$ cat src/rtl/ram_init_ctrl_if.sv
// Loader-side bus bundle for ram_init_ctrl: start pulse, flash read port,
// RAM select/write controls and status outputs.
interface ram_init_ctrl_if;
  logic        start;
  logic [21:0] flash_addr;
  logic        flash_rd_req;
  logic        flash_ack;
  logic [15:0] flash_data;
  logic        initializing;
  logic [15:0] init_addr;
  logic [15:0] init_data;
  logic        ram_we_n;
  logic        busy;
  logic        done;
  logic [15:0] checksum;

  modport master (
    input  start, flash_ack, flash_data,
    output flash_addr, flash_rd_req, initializing, init_addr, init_data,
           ram_we_n, busy, done, checksum
  );

  modport slave (
    output start, flash_ack, flash_data,
    input  flash_addr, flash_rd_req, initializing, init_addr, init_data,
           ram_we_n, busy, done, checksum
  );
endinterface

$ cat src/rtl/ram_init_ctrl.sv
// Boot loader copying WORDS flash words into RAM before the CPU runs.
// Optional running checksum of copied words: define RAM_INIT_CHECKSUM_EN.
module ram_init_ctrl #(
  parameter logic [15:0] WORDS      = 16'h0200,
  parameter logic [21:0] FLASH_BASE = 22'h000000,
  parameter logic [15:0] RAM_BASE   = 16'h0000,
  parameter int          WR_CYCLES  = 2
) (
  input  logic            clk,
  input  logic            rst,
  ram_init_ctrl_if.master bus
);

  localparam logic [2:0] IDLE   = 3'd0;
  localparam logic [2:0] READ   = 3'd1;
  localparam logic [2:0] SETUP  = 3'd2;
  localparam logic [2:0] WRITE  = 3'd3;
  localparam logic [2:0] HOLD   = 3'd4;
  localparam logic [2:0] FINISH = 3'd5;

  localparam int             WCW     = (WR_CYCLES > 1) ? $clog2(WR_CYCLES) : 1;
  localparam logic [WCW-1:0] WR_LAST = WCW'(WR_CYCLES - 1);

  logic [2:0]     state;
  logic [15:0]    count;
  logic [15:0]    count_nxt;
  logic [WCW-1:0] wr_cnt;
  logic [21:0]    flash_addr_q;
  logic           rd_req_q;
  logic           init_q;
  logic [15:0]    addr_q;
  logic [15:0]    data_q;
  logic           we_n_q;
  logic           busy_q;
  logic           done_q;

  assign count_nxt = count + 16'd1;

  // Outputs are registered and only change on state transitions, so the RAM
  // sees addr/data settle in SETUP before the write strobe drops.
  always_ff @(posedge clk) begin
    if (rst) begin
      state        <= IDLE;
      count        <= '0;
      wr_cnt       <= '0;
      flash_addr_q <= FLASH_BASE;
      rd_req_q     <= 1'b0;
      init_q       <= 1'b0;
      addr_q       <= RAM_BASE;
      data_q       <= '0;
      we_n_q       <= 1'b1;
      busy_q       <= 1'b0;
      done_q       <= 1'b0;
    end else begin
      case (state)
        IDLE: begin
          if (bus.start) begin
            if (WORDS == 16'd0) begin
              state  <= FINISH;
              done_q <= 1'b1;
            end else begin
              state        <= READ;
              count        <= '0;
              flash_addr_q <= FLASH_BASE;
              rd_req_q     <= 1'b1;
              init_q       <= 1'b1;
              busy_q       <= 1'b1;
            end
          end
        end
        READ: begin
          if (bus.flash_ack) begin
            data_q   <= bus.flash_data;
            addr_q   <= RAM_BASE + count;
            rd_req_q <= 1'b0;
            state    <= SETUP;
          end
        end
        SETUP: begin
          we_n_q <= 1'b0;
          wr_cnt <= WR_LAST;
          state  <= WRITE;
        end
        WRITE: begin
          if (wr_cnt == '0) begin
            we_n_q <= 1'b1;
            state  <= HOLD;
          end else begin
            wr_cnt <= wr_cnt - WCW'(1);
          end
        end
        HOLD: begin
          if (count == WORDS - 16'd1) begin
            init_q <= 1'b0;
            busy_q <= 1'b0;
            done_q <= 1'b1;
            state  <= FINISH;
          end else begin
            count        <= count_nxt;
            flash_addr_q <= FLASH_BASE + {6'd0, count_nxt};
            rd_req_q     <= 1'b1;
            state        <= READ;
          end
        end
        FINISH: begin
          state <= FINISH;
        end
        default: begin
          state <= IDLE;
        end
      endcase
    end
  end

`ifdef RAM_INIT_CHECKSUM_EN
  logic [15:0] csum_q;

  always_ff @(posedge clk) begin
    if (rst) begin
      csum_q <= '0;
    end else if (state == READ && bus.flash_ack) begin
      csum_q <= csum_q + bus.flash_data;
    end
  end

  assign bus.checksum = csum_q;
`else
  assign bus.checksum = 16'h0000;
`endif

  assign bus.flash_addr   = flash_addr_q;
  assign bus.flash_rd_req = rd_req_q;
  assign bus.initializing = init_q;
  assign bus.init_addr    = addr_q;
  assign bus.init_data    = data_q;
  assign bus.ram_we_n     = we_n_q;
  assign bus.busy         = busy_q;
  assign bus.done         = done_q;

endmodule
$ cat src/flat_wrapper.sv
// flat-port wrapper written by rule: the top's interface ports become plain ports
module ram_init_ctrl_flat 
#(
  parameter logic [15:0] WORDS      = 16'h0200,
  parameter logic [21:0] FLASH_BASE = 22'h000000,
  parameter logic [15:0] RAM_BASE   = 16'h0000,
  parameter int          WR_CYCLES  = 2
)
  (clk, rst, bus_start, bus_flash_ack, bus_flash_data, bus_flash_addr, bus_flash_rd_req, bus_initializing, bus_init_addr, bus_init_data, bus_ram_we_n, bus_busy, bus_done, bus_checksum);
  ram_init_ctrl_if bus_i ();
  input  logic clk;
  input  logic rst;
  input wire logic [$bits(bus_i.start)-1:0] bus_start;
  input wire logic [$bits(bus_i.flash_ack)-1:0] bus_flash_ack;
  input wire logic [$bits(bus_i.flash_data)-1:0] bus_flash_data;
  output wire logic [$bits(bus_i.flash_addr)-1:0] bus_flash_addr;
  output wire logic [$bits(bus_i.flash_rd_req)-1:0] bus_flash_rd_req;
  output wire logic [$bits(bus_i.initializing)-1:0] bus_initializing;
  output wire logic [$bits(bus_i.init_addr)-1:0] bus_init_addr;
  output wire logic [$bits(bus_i.init_data)-1:0] bus_init_data;
  output wire logic [$bits(bus_i.ram_we_n)-1:0] bus_ram_we_n;
  output wire logic [$bits(bus_i.busy)-1:0] bus_busy;
  output wire logic [$bits(bus_i.done)-1:0] bus_done;
  output wire logic [$bits(bus_i.checksum)-1:0] bus_checksum;
  assign bus_i.start = bus_start;
  assign bus_i.flash_ack = bus_flash_ack;
  assign bus_i.flash_data = bus_flash_data;
  assign bus_flash_addr = bus_i.flash_addr;
  assign bus_flash_rd_req = bus_i.flash_rd_req;
  assign bus_initializing = bus_i.initializing;
  assign bus_init_addr = bus_i.init_addr;
  assign bus_init_data = bus_i.init_data;
  assign bus_ram_we_n = bus_i.ram_we_n;
  assign bus_busy = bus_i.busy;
  assign bus_done = bus_i.done;
  assign bus_checksum = bus_i.checksum;
  ram_init_ctrl #(.WORDS(WORDS), .FLASH_BASE(FLASH_BASE), .RAM_BASE(RAM_BASE), .WR_CYCLES(WR_CYCLES)) u_core (.clk(clk), .rst(rst), .bus(bus_i));
endmodule
$ cat config.mk
export PLATFORM = ihp-sg13g2
export DESIGN_NAME = ram_init_ctrl_flat
export DESIGN_NICKNAME = d
export VERILOG_FILES = /design/src/rtl/ram_init_ctrl_if.sv /design/src/rtl/ram_init_ctrl.sv /design/src/flat_wrapper.sv
export SDC_FILE = /design/constraint.sdc
export NUM_CORES = 1
export LEC_CHECK = 0
export ABC_AREA = 0
export BUFFER_PORTS_ARGS = -buffer_cell sg13g2_buf_4
export CAP_MARGIN = 20
export CORE_MARGIN = 20
export CORE_UTILIZATION = 45
export CTS_CLUSTER_DIAMETER = 60
export CTS_CLUSTER_SIZE = 8
export DETAILED_ROUTE_END_ITERATION = 12
export PLACE_DENSITY_LB_ADDON = 0.25
export SLEW_MARGIN = 20
export SYNTH_ARGS = -nofsm -noshare
export SYNTH_HDL_FRONTEND = slang
export SYNTH_SLANG_ARGS = --single-unit
$ cat constraint.sdc
create_clock -name clk -period 1.7 [get_ports clk]
set_clock_uncertainty 0.2 [all_clocks]
set_input_delay 0.425 -clock clk [delete_from_list [all_inputs] [get_ports clk]]
set_output_delay 0.425 -clock clk [all_outputs]
set_load 0.02 [all_outputs]
==> summary.md <==
| Metric | Value |
|---|---|
| Run status | complete, no violations |
| YS warnings | 1 |
| RR Endpoint | u_core.bus.flash_addr[12] |
| Max VDD drop | 8850 uV |
| Core area | 10,700 sq um |
| CTS buffer count | 9 |
| Flops & latches, synth | 56 |
| Grt total ovfl | 0 |
| Largest cells by area after synthesis | dfrbpq_1 55%, nand2_1 11%, a21oi_1 7.4%, buf_1 5.6%, nor2_1 2.2% |
| Starting Density | 0.468 |
| Row count | 27 |
| Flop2flop setup slack | 0.26 ns |
| Final net count | 480 |
| Largest area contributor in the netlist | dfrbpq_1 |
| Post-layout instance count excluding filler cells | 458 |
| Wire per inst | 21.4 um |
| Die height | 146 um |
| FF-to-FF Start | u_core.bus.flash_addr[3] |
| Max Cap Viol | 0 |
| Sequential cell area fraction in the yosys report | 0.547 |
| RSZ-0062 raised after global routing | false |
| Final Cycle Share | 0.849 |
| Final Core Density | 0.618 |
| Placed inst area | 6500 sq um |
| Post-Syn Area per Cell | 16.2 sq um |
| WP data arrival | 1.36 ns |
| Layout overhead on the synthesized area | 32.2% |
| Post-synth top area share | 0.547 |
| Min Tclk post-route | 1.44 ns |
| CP endpoint kind | register |
| R2R depth | 6 |
| Lkg Pwr | 288 nW |
| Setup Total Neg Slack | 0 ns |
| Clk buf depth | 2 |
| Drt pass-1 iters | 4 |
| Die W | 146 um |
| Post-synth top flop | dfrbpq_1 |
| Metal4 WL | 39 um |
| Setup bufs post-CTS | 0 |
| Final setup violation count | 0 |
| Hold path depth | 2 |
| Worst-Margin Slew | 0.314 ns |
| Post-route DRC | 0 |
| # Taps | 0 |
| Largest net degree at the start of global routing | 9 |
| Power Density | 377 nW/um^2 |
| Total track usage | 0.0656 |
| Port Buf Inserts | 72 |
| Min-delay src | u_core.bus.init_data[1] |
| Setup ws final | 0.257 ns |
| Synth cell types | 34 |
| Later-pin clock latency in the skew report | 0.23 ns |
| Final Total Pwr | 2.50 mW |
| CTS tree | built |
| HP Class | register to register |
| Via count | 2,276 |
| Number of DRC markers in iteration 0 | 108 |
| Routed WL | 9.82 mm |
| Placer Congestion | 0.528 |
| Setup CP Type | register to register |
| Crit path required time | 1.62 ns |
| Metal3 wire len | 4.45 mm |
| CTS Sinks | 56 |
| Cell area after synthesis | 5020 sq um |
| Final Hold Viols | 0 |
| Root buf cell | buf_4 |
| Fmax | 0.693 GHz |
| Number of antenna diodes | 0 |
| Placed cells | 449 |
| Die area | 21,200 sq um |
| Htree depth | 3 |
| Pre-CTS setup slack | 0.0570 ns |
| Slew Limit Fails | 0 |
| First-pass GRT wire length | 15.7 mm |
| Clock-pin slew on the worst setup and hold paths | 0.05 ns |
| Worst hold path endpoint | u_core.bus.init_data[1] |
| Max transition margin | 0.875 |
| IO Pins | 95 |
| Most common cell after layout, fill and taps aside | buf_4 |
| Critical Path Fanout Max | 7 |
| Hold buffer count at cts | 0 |
| DRT antenna net count | 0 |
| Initial antenna violation count | 0 |
| Max-fanout violation count | 0 |
| Vias per cell | 4.97 |
| Post-CTS sizing | 0 |
| DRT Metal2 WL | 5.34 mm |
| Synthesized instance count | 310 |
| Final Hold Slack | 0.102 ns |
| Vias in the first global route | 2,412 |
| CP Launch Type | register |
| Layout cell share with drive strength beyond 1 | 0.221 |
| Post-Layout Inst Area | 6630 sq um |
| Hpwl dp | 8.09 mm |
| Most frequent cells in the layout | 81 x buf_4, 75 x nand2_1, 56 x dfrbpq_1, 56 x tiehi, 41 x a21oi_1 |
==> worst max-delay path, stage by stage (launching register included) <==
cell      delay, ns
dfrbpq_1       0.19
nand4_1        0.18
nor3_2         0.17
buf_1          0.18
nand4_1        0.16
mux2_1         0.16
and2_1         0.09
==> synthesized netlist by cell type, drive strengths merged (2+ instances only) <==
cell / n
a21o: 2
o21ai: 10
dfrbpq: 56
nand4: 6
inv: 6
and4: 2
nand3b: 2
mux2: 3
nor2: 16
xor2: 4
a21oi: 46
nand2b: 3
buf: 42
or3: 7
nand3: 8
a22oi: 3
nand2: 76
nor3: 7
and2: 4
==> per-layer routing <==
layer   global-route usage  share of wire  up-vias
Metal1                   -              -     1275
Metal2               0.165           0.54      990
Metal3               0.104           0.45       11
Metal5                   0              0        -
Metal4                   0         0.0040        0
==> registers in the layout, indices dropped and copies added (netlist names) <==
register and count:
u_core.wr_cnt 1, u_core.state 3, u_core.bus.init_data 16, u_core.bus.init_addr 16, u_core.bus.flash_rd_req 1, u_core.bus.initializing 1
u_core.bus.flash_addr 16, u_core.bus.ram_we_n 1, u_core.bus.done 1
==> logic make-up after synthesis <==
group	synth area share
xor gates and xnor gates	0.0116
muxes	0.0109
buffers and inverters	0.0785
DFF	0.547
other	0.00289
AOI/OAI and AO/OA	0.121
and+or+nand+nor	0.228
==> cell type report <==
type / count / area (sq um)
clock buffers: 9 / 131
fillers: 580 / 4100
inverters: 6 / 32.7
multi-input cells: 204 / 1870
flip-flops and latches: 56 / 2740
tie cells: 78 / 566
repair buffers: 105 / 1290
==> where the power goes <==
group	switching (mW)	internal, mW
clock	0.261	0.195
sequential	0.0134	1.81
combinational	0.140	0.0816
==> worst max path at each step <==
stage	from	endpoint	slack [ns]	cells after the start
5_1_grt	u_core.bus.flash_addr[14]	u_core.bus.flash_addr[6]	0.14	6
4_1_cts	u_core.bus.flash_addr[3]	u_core.bus.flash_addr[12]	0.24	6
3_3_place_gp	bus_flash_ack	u_core.bus.init_data[2]	0.13	7
6_report	u_core.bus.flash_addr[3]	u_core.bus.flash_addr[12]	0.26	6
3_5_place_dp	bus_flash_ack	u_core.bus.init_data[9]	0.06	7
2_1_floorplan	u_core.bus.flash_addr[1]	u_core.bus.flash_addr[5]	0.17	7
No activity file was read; power rests on OpenSTA's default activity.
